## src/rtl/countdown_timer_if.sv

```systemverilog
// Keypad/tick inputs and MM:SS BCD outputs of the countdown timer, bundled as one port.
// The master drives keypad, tick and mode; the slave (timer) drives digits, zero and done.
interface countdown_timer_if;
    logic [3:0] D;
    logic       loadn;
    logic       pgt_1Hz;
    logic       run;
    logic [3:0] sec_ones;
    logic [3:0] sec_tens;
    logic [3:0] min_ones;
    logic [3:0] min_tens;
    logic       zero;
    logic       done;

    modport master (
        output D, loadn, pgt_1Hz, run,
        input  sec_ones, sec_tens, min_ones, min_tens, zero, done
    );

    modport slave (
        input  D, loadn, pgt_1Hz, run,
        output sec_ones, sec_tens, min_ones, min_tens, zero, done
    );
endinterface

```

## src/rtl/countdown_timer.sv

```systemverilog
// MM:SS BCD countdown timer: keypad digits shift in while idle, 1 Hz ticks count down while running.
// Digits update on the same edge an event is detected; done follows one edge after 00:00 is reached.
module countdown_timer (
    input  logic                    clk,
    input  logic                    rst,
    countdown_timer_if.slave        tif
);

    logic [3:0] sec_ones_q, sec_tens_q, min_ones_q, min_tens_q;
    logic [3:0] sec_ones_d, sec_tens_d, min_ones_d, min_tens_d;
    logic       loadn_q;
    logic       tick_q;
    logic       hit_zero_q, hit_zero_d;
    logic       done_q;
    logic       key_evt;
    logic       tick_evt;
    logic       zero;
    logic       dec_en;

    assign key_evt  = !tif.loadn && loadn_q;
    assign tick_evt = tif.pgt_1Hz && !tick_q;
    assign zero     = (sec_ones_q == 4'd0) && (sec_tens_q == 4'd0) &&
                      (min_ones_q == 4'd0) && (min_tens_q == 4'd0);
    assign dec_en   = tif.run && tick_evt && !zero;

    always_comb begin
        sec_ones_d = sec_ones_q;
        sec_tens_d = sec_tens_q;
        min_ones_d = min_ones_q;
        min_tens_d = min_tens_q;
        if (dec_en) begin
            // Borrow chain; sec_tens entered as 6-9 is decremented as-is, never normalised.
            if (sec_ones_q != 4'd0) begin
                sec_ones_d = sec_ones_q - 4'd1;
            end else begin
                sec_ones_d = 4'd9;
                if (sec_tens_q != 4'd0) begin
                    sec_tens_d = sec_tens_q - 4'd1;
                end else begin
                    sec_tens_d = 4'd5;
                    if (min_ones_q != 4'd0) begin
                        min_ones_d = min_ones_q - 4'd1;
                    end else begin
                        min_ones_d = 4'd9;
                        min_tens_d = min_tens_q - 4'd1;
                    end
                end
            end
        end else if (!tif.run && key_evt && (tif.D <= 4'd9)) begin
            min_tens_d = min_ones_q;
            min_ones_d = sec_tens_q;
            sec_tens_d = sec_ones_q;
            sec_ones_d = tif.D;
        end
    end

    assign hit_zero_d = dec_en && (sec_ones_d == 4'd0) && (sec_tens_d == 4'd0) &&
                        (min_ones_d == 4'd0) && (min_tens_d == 4'd0);

    always_ff @(posedge clk) begin
        if (rst) begin
            sec_ones_q <= 4'd0;
            sec_tens_q <= 4'd0;
            min_ones_q <= 4'd0;
            min_tens_q <= 4'd0;
            loadn_q    <= 1'b1;
            tick_q     <= 1'b0;
            hit_zero_q <= 1'b0;
            done_q     <= 1'b0;
        end else begin
            sec_ones_q <= sec_ones_d;
            sec_tens_q <= sec_tens_d;
            min_ones_q <= min_ones_d;
            min_tens_q <= min_tens_d;
            loadn_q    <= tif.loadn;
            tick_q     <= tif.pgt_1Hz;
            hit_zero_q <= hit_zero_d;
            done_q     <= hit_zero_q;
        end
    end

    assign tif.sec_ones = sec_ones_q;
    assign tif.sec_tens = sec_tens_q;
    assign tif.min_ones = min_ones_q;
    assign tif.min_tens = min_tens_q;
    assign tif.zero     = zero;
    assign tif.done     = done_q;

endmodule

```

## src/flat_wrapper.sv

```systemverilog
// flat-port wrapper written by rule: the top's interface ports become plain ports
module countdown_timer_flat 
  (clk, rst, tif_D, tif_loadn, tif_pgt_1Hz, tif_run, tif_sec_ones, tif_sec_tens, tif_min_ones, tif_min_tens, tif_zero, tif_done);
  countdown_timer_if tif_i ();
  input  logic clk;
  input  logic rst;
  input wire logic [$bits(tif_i.D)-1:0] tif_D;
  input wire logic [$bits(tif_i.loadn)-1:0] tif_loadn;
  input wire logic [$bits(tif_i.pgt_1Hz)-1:0] tif_pgt_1Hz;
  input wire logic [$bits(tif_i.run)-1:0] tif_run;
  output wire logic [$bits(tif_i.sec_ones)-1:0] tif_sec_ones;
  output wire logic [$bits(tif_i.sec_tens)-1:0] tif_sec_tens;
  output wire logic [$bits(tif_i.min_ones)-1:0] tif_min_ones;
  output wire logic [$bits(tif_i.min_tens)-1:0] tif_min_tens;
  output wire logic [$bits(tif_i.zero)-1:0] tif_zero;
  output wire logic [$bits(tif_i.done)-1:0] tif_done;
  assign tif_i.D = tif_D;
  assign tif_i.loadn = tif_loadn;
  assign tif_i.pgt_1Hz = tif_pgt_1Hz;
  assign tif_i.run = tif_run;
  assign tif_sec_ones = tif_i.sec_ones;
  assign tif_sec_tens = tif_i.sec_tens;
  assign tif_min_ones = tif_i.min_ones;
  assign tif_min_tens = tif_i.min_tens;
  assign tif_zero = tif_i.zero;
  assign tif_done = tif_i.done;
  countdown_timer u_core (.clk(clk), .rst(rst), .tif(tif_i));
endmodule
```

## config.mk

```make
export PLATFORM = ihp-sg13g2
export DESIGN_NAME = countdown_timer_flat
export DESIGN_NICKNAME = d
export VERILOG_FILES = /design/src/rtl/countdown_timer_if.sv /design/src/rtl/countdown_timer.sv /design/src/flat_wrapper.sv
export SDC_FILE = /design/constraint.sdc
export NUM_CORES = 1
export LEC_CHECK = 0
export ABC_CLOCK_PERIOD_IN_PS = 2760
export BUFFER_PORTS_ARGS = -buffer_cell sg13g2_buf_4
export CAP_MARGIN = 30
export CORE_UTILIZATION = 35
export DETAILED_ROUTE_END_ITERATION = 8
export GPL_TIMING_DRIVEN = 1
export PLACE_DENSITY = 0.61
export SLEW_MARGIN = 0
export SYNTH_ARGS = -nofsm -noshare
export SYNTH_HDL_FRONTEND = slang
export SYNTH_SLANG_ARGS = --single-unit
export TNS_END_PERCENT = 100
```

## constraint.sdc

```tcl
create_clock -name clk -period 2.76 [get_ports clk]
set_input_delay 0.552 -clock clk [delete_from_list [all_inputs] [get_ports clk]]
set_output_delay 0.552 -clock clk [all_outputs]
set_load 0.02 [all_outputs]
```

## ihp-sg13g2_excerpts/config.mk

```make
# Some lines of ihp-sg13g2/config.mk
# The design's config.mk overrides what is set with ?=.
export DONT_USE_CELLS += \
sg13g2_lgcp_1 \
sg13g2_sighold \
sg13g2_slgcp_1 \
sg13g2_dfrbp_2
export IO_PLACER_V ?= Metal2
export IO_PLACER_H ?= Metal3
export CORE_MARGIN ?= 17.5
export PLACE_DENSITY ?= 0.65
export MIN_ROUTING_LAYER    ?= Metal2
export MAX_ROUTING_LAYER    ?= Metal5
```

## ihp-sg13g2_excerpts/tech.lef

```lef
# Some lines of ihp-sg13g2/lef/sg13g2_tech.lef
LAYER Metal2
  TYPE ROUTING ;
  DIRECTION VERTICAL ;
  PITCH 0.48 ;
  WIDTH 0.20 ;
END Metal2
LAYER Metal3
  TYPE ROUTING ;
  DIRECTION HORIZONTAL ;
  PITCH 0.42 ;
  WIDTH 0.20 ;
END Metal3
LAYER Metal4
  TYPE ROUTING ;
  DIRECTION VERTICAL ;
  PITCH 0.48 ;
  WIDTH 0.20 ;
END Metal4
LAYER Metal5
  TYPE ROUTING ;
  DIRECTION HORIZONTAL ;
  PITCH 0.42 ;
  WIDTH 0.20 ;
END Metal5
# Some lines of ihp-sg13g2/lef/sg13g2_stdcell.lef
SITE CoreSite
  CLASS CORE ;
  SIZE 0.48 BY 3.78 ;
END CoreSite
```

## ihp-sg13g2_excerpts/setRC.tcl

```tcl
# Some lines of ihp-sg13g2/setRC.tcl
# kohm/um and pF/um, for estimates until the routed wires are extracted.
set_layer_rc -layer Metal2 -resistance 2.53519E-03 -capacitance 1.69121E-04
set_layer_rc -layer Metal3 -resistance 1.54329E-03 -capacitance 1.82832E-04
set_layer_rc -layer Metal4 -resistance 6.31424E-04 -capacitance 1.66454E-04
set_layer_rc -layer Metal5 -resistance 6.84051E-04 -capacitance 8.57431E-05
set_wire_rc -signal -resistance 2.07259E-03 -capacitance 1.73072E-04
set_wire_rc -clock -resistance 2.48603E-03 -capacitance 1.44812E-04
```

## ihp-sg13g2_excerpts/cells.lib

```liberty
/* Excerpt of the cell library that the flow read, with its values unchanged. Cells: for some kinds
   of gate, the type with the most instances after synthesis of the first run. It also covers part
   of the worst setup path after layout of the first run. Some of that path's arcs have their delay
   table, with only the index points near the path's slews and loads. The other tables are samples,
   cut to their first index points. Other cells, attributes and tables are omitted. */
/* ihp-sg13g2/lib/sg13g2_stdcell_typ_1p20V_25C.lib */
library (sg13g2_stdcell_typ_1p20V_25C) {
  delay_model : table_lookup;
  capacitive_load_unit (1,pf);
  leakage_power_unit : "1pW";
  time_unit : "1ns";
  voltage_unit : "1V";
  nom_temperature : 25;
  nom_voltage : 1.2;
  operating_conditions (sg13g2_stdcell_typ_1p20V_25C) {
    process : 1;
    temperature : 25;
    voltage : 1.2;
  }
  power_lut_template (POWER_7x7ds1) {
    variable_1 : input_transition_time;
    variable_2 : total_output_net_capacitance;
  }
  lu_table_template (TIMING_DELAY_7x7ds1) {
    variable_1 : input_net_transition;
    variable_2 : total_output_net_capacitance;
  }
  power_lut_template (passive_POWER_7x1ds1) {
    variable_1 : input_transition_time;
  }
  cell (sg13g2_and4_1) {
    area : 14.5152;
    pin (X) {
      direction : "output";
      function : "(A*B*C*D)";
      max_capacitance : 0.3;
      timing () {
        related_pin : "B";
        timing_sense : positive_unate;
        timing_type : combinational;
        cell_rise (TIMING_DELAY_7x7ds1) {
          index_1 ("0.174, 0.3294, 0.6408");
          index_2 ("0.001, 0.0234, 0.039");
          values ( \
            "0.18056, 0.26552, 0.311143", \
            "0.217087, 0.304998, 0.350972", \
            "0.270831, 0.3647, 0.411112" \
          );
        }
      }
    }
    pin (A) {
      direction : "input";
      capacitance : 0.00236977;
      rise_capacitance : 0.0023564;
      fall_capacitance : 0.00238314;
    }
    pin (B) {
      direction : "input";
      capacitance : 0.00249579;
      rise_capacitance : 0.00253026;
      fall_capacitance : 0.00246131;
    }
    pin (C) {
      direction : "input";
      capacitance : 0.00249119;
      rise_capacitance : 0.00253497;
      fall_capacitance : 0.00244741;
    }
    pin (D) {
      direction : "input";
      capacitance : 0.00249915;
      rise_capacitance : 0.00255237;
      fall_capacitance : 0.00244592;
    }
  }
  cell (sg13g2_buf_4) {
    area : 14.5152;
    pin (X) {
      direction : "output";
      function : "A";
      max_capacitance : 1.2;
      timing () {
        related_pin : "A";
        timing_sense : positive_unate;
        timing_type : combinational;
        cell_rise (TIMING_DELAY_7x7ds1) {
          index_1 ("0.0186, 0.0966");
          index_2 ("0.001, 0.0936");
          values ( \
            "0.0708627, 0.146472", \
            "0.112562, 0.189354" \
          );
        }
      }
    }
    pin (A) {
      direction : "input";
      capacitance : 0.00370215;
      rise_capacitance : 0.0038592;
      fall_capacitance : 0.00354511;
    }
  }
  cell (sg13g2_dfrbpq_1) {
    area : 48.9888;
    cell_leakage_power : 510.516;
    pin (Q) {
      direction : "output";
      function : "IQ";
      max_capacitance : 0.3;
      timing () {
        related_pin : "CLK";
        timing_sense : non_unate;
        timing_type : rising_edge;
        cell_fall (TIMING_DELAY_7x7ds1) {
          index_1 ("0.0186, 0.0966");
          index_2 ("0.0234, 0.039, 0.0648");
          values ( \
            "0.209118, 0.243731, 0.300859", \
            "0.246853, 0.281603, 0.338701" \
          );
        }
      }
    }
    pin (CLK) {
      direction : "input";
      capacitance : 0.00276968;
      rise_capacitance : 0.00296935;
      fall_capacitance : 0.00253673;
      internal_power () {
        rise_power (passive_POWER_7x1ds1) {
          index_1 ("0.0186, 0.0966");
          values ( \
            "0.0110468, 0.0106605" \
          );
        }
      }
    }
    pin (D) {
      direction : "input";
      capacitance : 0.00141962;
      rise_capacitance : 0.00140953;
      fall_capacitance : 0.00142972;
    }
    pin (RESET_B) {
      direction : "input";
      capacitance : 0.00508666;
      rise_capacitance : 0.00509659;
      fall_capacitance : 0.00507838;
    }
    ff (IQ,IQN) {
      clear : "RESET_B'";
      clocked_on : "CLK";
      next_state : "D";
    }
  }
  cell (sg13g2_inv_1) {
    area : 5.4432;
    cell_leakage_power : 63.0032;
    pin (Y) {
      direction : "output";
      function : "!(A)";
      max_capacitance : 0.3;
      timing () {
        related_pin : "A";
        timing_sense : negative_unate;
        timing_type : combinational;
        cell_rise (TIMING_DELAY_7x7ds1) {
          index_1 ("0.0186, 0.0966, 0.174");
          index_2 ("0.001, 0.0234");
          values ( \
            "0.0205647, 0.0848969", \
            "0.0398334, 0.127379", \
            "0.0494593, 0.16103" \
          );
        }
      }
    }
    pin (A) {
      direction : "input";
      capacitance : 0.00286745;
      rise_capacitance : 0.0029192;
      fall_capacitance : 0.00281571;
    }
  }
  cell (sg13g2_nand2_1) {
    area : 7.2576;
    pin (Y) {
      direction : "output";
      function : "!(A*B)";
      max_capacitance : 0.3;
      timing () {
        related_pin : "A";
        timing_sense : negative_unate;
        timing_type : combinational;
        cell_fall (TIMING_DELAY_7x7ds1) {
          index_1 ("0.0966, 0.174, 0.3294");
          index_2 ("0.001, 0.0234");
          values ( \
            "0.0529312, 0.165599", \
            "0.0657727, 0.201198", \
            "0.083334, 0.257155" \
          );
        }
      }
    }
    pin (A) {
      direction : "input";
      capacitance : 0.00288593;
      rise_capacitance : 0.00292764;
      fall_capacitance : 0.00284422;
    }
    pin (B) {
      direction : "input";
      capacitance : 0.00297812;
      rise_capacitance : 0.00309603;
      fall_capacitance : 0.0028602;
    }
  }
  cell (sg13g2_nor2_1) {
    area : 7.2576;
    cell_leakage_power : 82.9235;
    pin (Y) {
      direction : "output";
      function : "!(A+B)";
      max_capacitance : 0.3;
      internal_power () {
        related_pin : "B";
        rise_power (POWER_7x7ds1) {
          index_1 ("0.0186, 0.0966");
          index_2 ("0.001, 0.0234, 0.039");
          values ( \
            "0.00214703, 0.00254861, 0.00255102", \
            "0.00206685, 0.00230515, 0.00233929" \
          );
        }
      }
    }
    pin (A) {
      direction : "input";
      capacitance : 0.00304068;
      rise_capacitance : 0.00301218;
      fall_capacitance : 0.00306918;
    }
    pin (B) {
      direction : "input";
      capacitance : 0.00291906;
      rise_capacitance : 0.00299277;
      fall_capacitance : 0.00284534;
    }
  }
  cell (sg13g2_nor4_2) {
    area : 21.7728;
    pin (Y) {
      direction : "output";
      function : "!(A+B+C+D)";
      max_capacitance : 0.6;
      timing () {
        related_pin : "A";
        timing_sense : negative_unate;
        timing_type : combinational;
        cell_rise (TIMING_DELAY_7x7ds1) {
          index_1 ("0.0966, 0.174, 0.3294");
          index_2 ("0.001, 0.0468");
          values ( \
            "0.13666, 0.41212", \
            "0.153314, 0.431654", \
            "0.175937, 0.465974" \
          );
        }
      }
    }
    pin (A) {
      direction : "input";
      capacitance : 0.00575888;
      rise_capacitance : 0.00569235;
      fall_capacitance : 0.0058254;
    }
    pin (B) {
      direction : "input";
      capacitance : 0.00571716;
      rise_capacitance : 0.00569981;
      fall_capacitance : 0.0057345;
    }
    pin (C) {
      direction : "input";
      capacitance : 0.00567206;
      rise_capacitance : 0.00570015;
      fall_capacitance : 0.00564397;
    }
    pin (D) {
      direction : "input";
      capacitance : 0.00553397;
      rise_capacitance : 0.00571868;
      fall_capacitance : 0.00534926;
    }
  }
  cell (sg13g2_o21ai_1) {
    area : 9.072;
    cell_leakage_power : 126.64;
    pin (Y) {
      direction : "output";
      function : "!((A1+A2)*B1)";
      max_capacitance : 0.3;
    }
    pin (A1) {
      direction : "input";
      capacitance : 0.00337155;
      rise_capacitance : 0.00346418;
      fall_capacitance : 0.00327892;
    }
    pin (A2) {
      direction : "input";
      capacitance : 0.0033406;
      rise_capacitance : 0.00352754;
      fall_capacitance : 0.00315366;
    }
    pin (B1) {
      direction : "input";
      capacitance : 0.00320963;
      rise_capacitance : 0.00329962;
      fall_capacitance : 0.00311964;
    }
  }
}
```

# The excerpt's cells in the synthesized netlist of the first run
# synth_cells_by_type
lib_cell	count	total_area_um2
dfrbpq_1	20	979.8
nor2_1	20	145.2
o21ai_1	14	127.0
inv_1	12	65.3
nand2_1	11	79.8
nor4_2	3	65.3
buf_4	2	29.0
and4_1	1	14.5
types not in the excerpt (23)	84	965.0
total	167	2470.9

# Slew, load and delay along the final worst setup path of the first run
# Extracted parasitics: loads include the wires, and delays are computed at the effective capacitance, not at the whole load.
# layout_launch
path_type	register to output
launch_clk_at_ns	0.1912
# layout_path_arcs
lib_cell	arc	edge_in_out	wire_delay_in_ns	in_slew_ns	fanout	output_load_pF	cell_delay_ns
dfrbpq_1	CLK->Q	rise->fall	0.0000	0.0440	8	0.0351	0.2474
nor4_2	A->Y	fall->rise	0.0001	0.1129	7	0.0362	0.3518
and4_1	B->X	rise->rise	0.0006	0.3518	7	0.0326	0.3363
nand2_1	A->Y	rise->fall	0.0003	0.1517	3	0.0152	0.1438
inv_1	A->Y	fall->rise	0.0000	0.1180	1	0.0044	0.0566
buf_4	A->X	rise->rise	0.0000	0.0436	1	0.0222	0.1015
# layout_capture
arrival_time_ns	1.4298
t_required_ns	2.2080
slack_ns	0.7782

==> results of run 1 <==
final cells by class:
class	count	area, um2
Clock buffer	5	72.6
Multi-Input combinational cell	127	1300
Tie cell	20	145
Fill cell	421	3630
Sequential cell	20	980
Timing Repair Buffer	33	428
Inverter	12	65.3
registers in the layout, indices dropped and copies added, names as in the netlist:
signal,flops
u_core.tif.done,1
u_core.tif.sec_tens,4
u_core.tick_q,1
u_core.hit_zero_q,1
u_core.tif.min_ones,4
u_core.tif.min_tens,4
u_core.tif.sec_ones,4
u_core.loadn_q,1
cell usage after synthesis (all sizes together):
cell type,number
or4,2
and3,2
or2,3
buf,7
dfrbpq,20
a221oi,3
mux2,6
nor2,20
nor3,5
nand2b,2
a21oi,8
or3,3
nand4,6
and4,1
nand3b,3
nand3,11
a22oi,8
nor2b,2
inv,12
nor4,10
o21ai,14
a21o,1
nand2,11
and2,6
tiehi,1
where the power goes:
part | internal, mW | switching (mW)
clock | 0.0666 | 0.0652
combinational | 0.0897 | 0.119
sequential | 0.419 | 0.0215
total | 0.575 | 0.206
metrics by stage:
| step | std cells | power (mW) | area (um2) |
|---|---|---|---|
| after floorplan | 186 | 0.593 | 2610 |
| after global placement | 212 | 0.650 | 2920 |
| after detailed placement | 212 | 0.653 | 2920 |
| after CTS | 217 | 0.787 | 3000 |
| after global routing | 217 | 0.821 | 3000 |
| final | 217 | 0.781 | 3000 |
path summary, 6_finish.rpt:
kind                            slack [ps]                            to  depth (start not counted)
worst max-delay path                   780                      tif_zero                          5
worst min register to register         260    u_core.tif.done$_SDFF_PP0_                          1
worst max register to register         860  u_core.hit_zero_q$_SDFF_PP0_                          7
worst min-delay path                   260    u_core.tif.done$_SDFF_PP0_                          1
critical path, stage by stage, from the launching register on:
cell and delay, ps:
dfrbpq_1 250, nor4_2 350, and4_1 340, nand2_1 140
inv_1 60, buf_4 100
cells by family after synthesis:
family                 count (synthesis)  synth area share
other                                  1           0.00294
and+or+nand+nor                       87             0.341
DFF                                   20             0.397
AOI/OAI and AO/OA                     34             0.142
buffers and inverters                 19            0.0727
muxes                                  6            0.0455
metal layers:
layer   up-vias  GRT usage  share of wire
Metal5        -          0         0.0011
Metal4        4          0          0.042
Metal3       49     0.0877           0.45
Metal2      593      0.136           0.51
Metal1      702          -              -
==> flow_summary.toml, run 1 <==
[outcome]
status = "finished clean"

[min_path]
hp-class = "flip-flop to flip-flop"
worst_hold_startpoint = "u_core.hit_zero_q$_SDFF_PP0_"

[placement]
hpwl_um = 4300
pre_cts_ws_ps = 754
gp_congestion = 0.480
port_buffers = 26

[cells_and_area]
post-route-util = 0.452
n_antenna_cell = 0
syn2layout_area_growth_pct = 21.2
finalNetCount = 228
layout_commonest_cell = "buf_4"
drive_above_1_share = 0.180
mostFrequentLayoutCells = "buf_4 (31), nor2_1 (20), dfrbpq_1 (20), tiehi (20), o21ai_1 (14)"

[sta]
tns_ps = 0
setup_viol = 0
relSlewSlack = 0.860
max_freq_mhz = 505
worst_slack_ps = 778
worst_pin_slew_ps = 352
post-route-period-util = 0.718
hold_slack_ps = 262
finalCriticalPeriod_ps = 1980
finalMaxSlewViolations = 0
finalHoldViolCount = 0
fin_skew_ps = 5.81
rsz0062_at_grt = "false"
drv_fanout = 0

[yosys]
synthTopCellsByArea = "dfrbpq_1 (40%), nor2_1 (5.9%), o21ai_1 (5.1%), nand3_1 (4.0%), a22oi_1 (3.5%)"
ys_seq_area_frac = 0.397
synth_area_mm2 = 0.00247
yosys.area.top_type = "dfrbpq_1"
avgSynthCellArea_um2 = 14.8
ys_ff_latch = 20
synth_cell_types = 31
synthCells = 167
ys_warn_count = 1
synth.top_cell.area_share = 0.397

[clock_tree]
cts.clk_slew.worst_paths_ps = 40
cts_tree = "built"
cts_setup_buffers = 0
clockBufferDepth = 2
cts.sinks = 20
clockRootBuffer = "buf_4"
htree_levels = 2
cts_buffers = 5
ctsResizeCount = 0
hold_buffers = 0
clock_latency_ps = 190

[route]
drt_wl_total_um = 5290
routedWlPerCell_um = 24.4
routed-wl-metal3_um = 2370
viasPerCell = 6.21
drc = 0
route.layer.metal2.wl_um = 2680
dr_wl_metal4_um = 224
drt-initial-drc-count = 154
first_pass_iters = 4
ant_nets = 0
num_vias = 1348

[critical_path]
cp_max_fo = 8
crit_required_ps = 2210
worst_ep_arrival_time_ps = 1430
reg2reg_from = "u_core.tif.sec_ones[1]$_SDFF_PP0_"
cp-start-kind = "flip-flop"
crit_start = "u_core.tif.sec_ones[1]$_SDFF_PP0_"
end_kind = "output pin"
crit_type = "flip-flop to output pin"

[global_routing]
grt_start_max_net_pins = 9
grt_first_pass_wirelength_um = 8550
grt_pass1_vias = 1343
grt_antenna_before_repair = 0
grt_usage = 0.0545
overflow = 0

[die]
die_area_mm2 = 0.0142
core_area_mm2 = 0.00663
initial_core_util = 0.373
die_w_um = 119
n_tap_cell = 0
die_h_um = 119
ioPinCount = 27
placementRows = 21

[power_and_ir_drop]
ir_drop_uv = 3420
power.leakage_nw = 239
pwr_density_cell_mw_per_mm2 = 261

[run]
max_cap_violations = 0
No activity file was read; power rests on OpenSTA's default activity.
==> run 2, diff against run 1 <==
ABC_CLOCK_PERIOD_IN_PS = 1600   (was 2760)
PLACE_DENSITY = 0.63   (was 0.61)
clock period = 1.6 ns   (was 2.76 ns; I/O delays follow)
==> flow_summary.toml, run 2 (synthesized netlist as in run 1, its figures left out) <==
[critical_path]
worst_ep_arrival_time_ps = 1580
crit_required_ps = 1660
crit_type = "flip-flop to flip-flop"
ff2ff_path_depth = 9
cp_max_fo = 5
end_kind = "flip-flop"
r2r_setup_slack_ps = 90
cp-start-kind = "flip-flop"

[sta]
finalMaxSlewViolations = 0
rsz0062_at_grt = "true"
max_freq_mhz = 661
fin_skew_ps = 6.10
worst_pin_slew_ps = 326
drv_fanout = 0
finalHoldViolCount = 0
finalCriticalPeriod_ps = 1510
post-route-period-util = 0.945
relSlewSlack = 0.870
hold_slack_ps = 281
setup_viol = 0

[placement]
port_buffers = 26
hpwl_um = 4510
placedInstanceArea_mm2 = 0.00312
gp_congestion = 0.501

[route]
viasPerCell = 5.82
first_pass_iters = 4
drt_wl_total_um = 5700
routed-wl-metal3_um = 2560
routedWlPerCell_um = 22.3
route.layer.metal2.wl_um = 2920
drt-initial-drc-count = 108
dr_wl_metal4_um = 216
drc = 0
num_vias = 1485
ant_nets = 0

[global_routing]
grt_start_max_net_pins = 9
grt_antenna_before_repair = 0
grt_pass1_vias = 1446
grt_usage = 0.0569
grt_first_pass_wirelength_um = 8900
overflow = 0

[clock_tree]
hold_buffers = 0
cts_tree = "built"
clock_latency_ps = 190
clockRootBuffer = "buf_4"
clockBufferDepth = 2
cts.clk_slew.worst_paths_ps = 40
htree_levels = 2
cts.sinks = 20
cts_buffers = 5

[die]
initial_core_util = 0.373
die_h_um = 119
die_area_mm2 = 0.0142
n_tap_cell = 0
core_area_mm2 = 0.00663
ioPinCount = 27
placementRows = 21
die_w_um = 119

[cells_and_area]
finalNetCount = 266
drive_above_1_share = 0.208
n_antenna_cell = 0
num-fill-cells = 403
layout_commonest_cell = "buf_1"
mostFrequentLayoutCells = "buf_1 (38), buf_4 (30), nor2_1 (20), tiehi (20), dfrbpq_1 (18)"
design_area_mm2 = 0.00332
syn2layout_area_growth_pct = 34.5

[power_and_ir_drop]
power.leakage_nw = 223
pwr_density_cell_mw_per_mm2 = 438
ir_drop_uv = 2620
power_mw = 1.46

[run]
max_cap_violations = 0

[outcome]
status = "finished clean"

[min_path]
min_delay_path_depth = 2
hp-class = "input pin to flip-flop"
[run 2: final cells by class]
type                            count  area (um2)  area share
Multi-Input combinational cell    127        1330       0.400
Sequential cell                    20         983       0.296
Tie cell                           20         145      0.0437
Inverter                           12        67.1      0.0202
Clock buffer                        5        72.6      0.0218
Timing Repair Buffer               71         726       0.218
[run 2: repair_timing]
item                                   CTS  global route
setup endpoints to repair                1             2
pin swaps                                0             9
resized for setup                        2            11
endpoints found under the hold margin    0             0
cloned                                   0             0
setup buffers                            2            10
[run 2: worst paths after layout]
path,start,endpoint
hold reg to reg,u_core.hit_zero_q$_SDFF_PP0_,u_core.tif.done$_SDFF_PP0_
setup reg to reg,u_core.tif.min_ones[3]$_SDFF_PP0_,u_core.hit_zero_q$_SDFF_PP0_
hold / removal,tif_pgt_1Hz,u_core.tick_q$_SDFF_PP0_
setup / recovery,u_core.tif.min_ones[3]$_SDFF_PP0_,u_core.hit_zero_q$_SDFF_PP0_
[run 2: through the flow]
| step | TNS, ps | utilization | instances | setup slack (ps) |
|---|---|---|---|---|
| 2_1_floorplan | 0 | - | 186 | 7.44 |
| 3_3_place_gp | -33.9 | 0.470 | 238 | -33.9 |
| 3_5_place_dp | -31.8 | 0.470 | 238 | -31.8 |
| 4_1_cts | 0 | 0.485 | 245 | 26.0 |
| 5_1_grt | -28.8 | 0.501 | 255 | -27.5 |
| 6_report | 0 | 0.501 | 255 | 87.3 |
[run 2: report_power, final]
part,switching [mW],internal (mW),total (mW)
combinational,0.255,0.226,0.482
sequential,0.0222,0.724,0.746
clock,0.113,0.115,0.228
[run 2: metal layers]
| metal | vias to the layer above | share of wire | GRT usage |
|---|---|---|---|
| Metal2 | 658 | 0.51 | 0.143 |
| Metal4 | 0 | 0.038 | 0.00302 |
| Metal3 | 48 | 0.45 | 0.0889 |
| Metal1 | 779 | - | - |
| Metal5 | - | 0 | 0 |
[run 2: worst max-delay path, stage by stage, from the launching register on]
cell	delay, ps
dfrbpq_2	190
nor4_2	160
buf_2	120
and4_1	180
a21o_2	160
buf_1	100
nand2_1	60
a22oi_1	120
nand4_1	160
nor4_2	150
==> run 3, diff against run 2 <==
PLACE_DENSITY = 0.59   (was 0.63)
==> flow_summary.toml, run 3 (synthesized netlist as in run 1, its figures left out) <==
[min_path]
whs_endpoint = "u_core.tif.done$_SDFF_PP0_"
min_delay_path_depth = 1
hp-class = "flip-flop to flip-flop"
worst_hold_startpoint = "u_core.hit_zero_q$_SDFF_PP0_"

[route]
viasPerCell = 6.01
drt_wl_total_um = 6150
routed-wl-metal3_um = 2450
drc = 0
routedWlPerCell_um = 24.3
route.layer.metal2.wl_um = 3170
first_pass_iters = 4
num_vias = 1521
dr_wl_metal4_um = 535
drt-initial-drc-count = 177
ant_nets = 0

[power_and_ir_drop]
pwr_density_cell_mw_per_mm2 = 437
ir_drop_uv = 6100
power.leakage_nw = 223
power_mw = 1.46

[sta]
drv_fanout = 0
rsz0062_at_grt = "true"
worst_slack_ps = 1.14
finalMaxSlewViolations = 0
post-route-period-util = 0.999
fin_skew_ps = 5.62
finalCriticalPeriod_ps = 1600
worst_pin_slew_ps = 347
max_freq_mhz = 625
hold_slack_ps = 270
finalHoldViolCount = 0
setup_viol = 0
relSlewSlack = 0.862

[cells_and_area]
finalNetCount = 264
drive_above_1_share = 0.213
layout_commonest_cell = "buf_1"
mostFrequentLayoutCells = "buf_1 (37), buf_4 (31), nor2_1 (20), tiehi (20), dfrbpq_1 (16)"
num-fill-cells = 401
syn2layout_area_growth_pct = 34.9
n_antenna_cell = 0

[die]
initial_core_util = 0.373
die_h_um = 119
die_area_mm2 = 0.0142
die_w_um = 119
placementRows = 21
ioPinCount = 27
core_area_mm2 = 0.00663
n_tap_cell = 0

[clock_tree]
cts_buffers = 5
cts_tree = "built"
clock_latency_ps = 200
cts.clk_slew.worst_paths_ps = 40
clockRootBuffer = "buf_4"
clockBufferDepth = 2
htree_levels = 2
cts.sinks = 20

[global_routing]
grt_usage = 0.0598
grt_util_metal2 = 0.162
gr-usage-metal4 = 0.00269
grt_start_max_net_pins = 9
grt_pass1_vias = 1417
grt_antenna_before_repair = 0
grt_first_pass_wirelength_um = 9220
overflow = 0
use_metal3 = 0.0846
top_usage_layer = "Metal2"

[placement]
port_buffers = 26
pre_cts_ws_ps = -4.20
hpwl_um = 4720
gp_congestion = 0.487

[critical_path]
reg2reg_from = "u_core.tif.sec_ones[2]$_SDFF_PP0_"
cp-start-kind = "flip-flop"
cp_max_fo = 7
crit_type = "flip-flop to flip-flop"
ff2ff_path_depth = 9
crit_required_ps = 1660
timing.rr.end = "u_core.hit_zero_q$_SDFF_PP0_"
end_kind = "flip-flop"
r2r_setup_slack_ps = 1
worst_ep_arrival_time_ps = 1660

[run]
max_cap_violations = 0

[outcome]
status = "finished clean"
## run 3: changes by cell type in the layout (fill, tap and decap cells not counted), moves of 2 or more
| cell | change |
|---|---|
| buf_2 | -2 |
| dfrbpq_1 | -2 |
| dfrbpq_2 | +2 |
| nor4_1 | -2 |
| nor4_2 | +2 |
## run 3: timing repair
item,4_1_cts,5_1_grt
setup endpoints to repair,2,2
gates resized for setup,4,9
pin swaps,2,12
setup buffers,1,14
endpoints found under the hold margin,0,0
hold buffers,0,0
## run 3: worst max-delay path by stage
stage                                            from                      endpoint  cells after the start
floorplan           u_core.tif.sec_ones[0]$_SDFF_PP0_  u_core.hit_zero_q$_SDFF_PP0_                      9
global placement    u_core.tif.min_ones[0]$_SDFF_PP0_  u_core.hit_zero_q$_SDFF_PP0_                      7
detailed placement  u_core.tif.min_ones[0]$_SDFF_PP0_  u_core.hit_zero_q$_SDFF_PP0_                      7
CTS                 u_core.tif.sec_ones[1]$_SDFF_PP0_                      tif_zero                      7
global route        u_core.tif.sec_ones[2]$_SDFF_PP0_  u_core.hit_zero_q$_SDFF_PP0_                      9
finish              u_core.tif.sec_ones[2]$_SDFF_PP0_  u_core.hit_zero_q$_SDFF_PP0_                      9
## run 3: routing by layer
metal   vias up  share of wire
Metal2      663           0.51
Metal4        0          0.087
Metal1      774              -
Metal5        -              0
Metal3       84           0.40
## run 3: worst max-delay path, cell delays in order (launching register included)
cell	delay [ps]
dfrbpq_2	210
nor4_2	200
and4_1	200
buf_2	90
a21o_2	150
buf_2	100
a22oi_1	60
o21ai_1	150
nand3_1	130
nor4_2	150
## run 3: report_power, final
part | internal (mW) | switching [mW] | total (mW)
Clock | 0.115 | 0.118 | 0.233
Combinational | 0.215 | 0.259 | 0.474
Sequential | 0.725 | 0.0250 | 0.750
## run 3: final cells by class
| type | instances | area, um2 | share of cell area |
|---|---|---|---|
| sequential | 20 | 987 | 0.296 |
| inverter | 12 | 65.3 | 0.0196 |
| timing repair buffer | 69 | 715 | 0.214 |
| clock buffer | 5 | 72.6 | 0.0218 |
| multi-input combinational | 127 | 1350 | 0.404 |
| tie | 20 | 145 | 0.0435 |
## run 3: through the flow
step                 util  area [um2]  std cells  setup TNS, ps
floorplan               -        2610        186              0
global placement    0.464        3080        233              0
detailed placement  0.464        3080        233          -4.20
CTS                 0.479        3170        239              0
global route        0.503        3330        253           -115
finish              0.503        3330        253              0
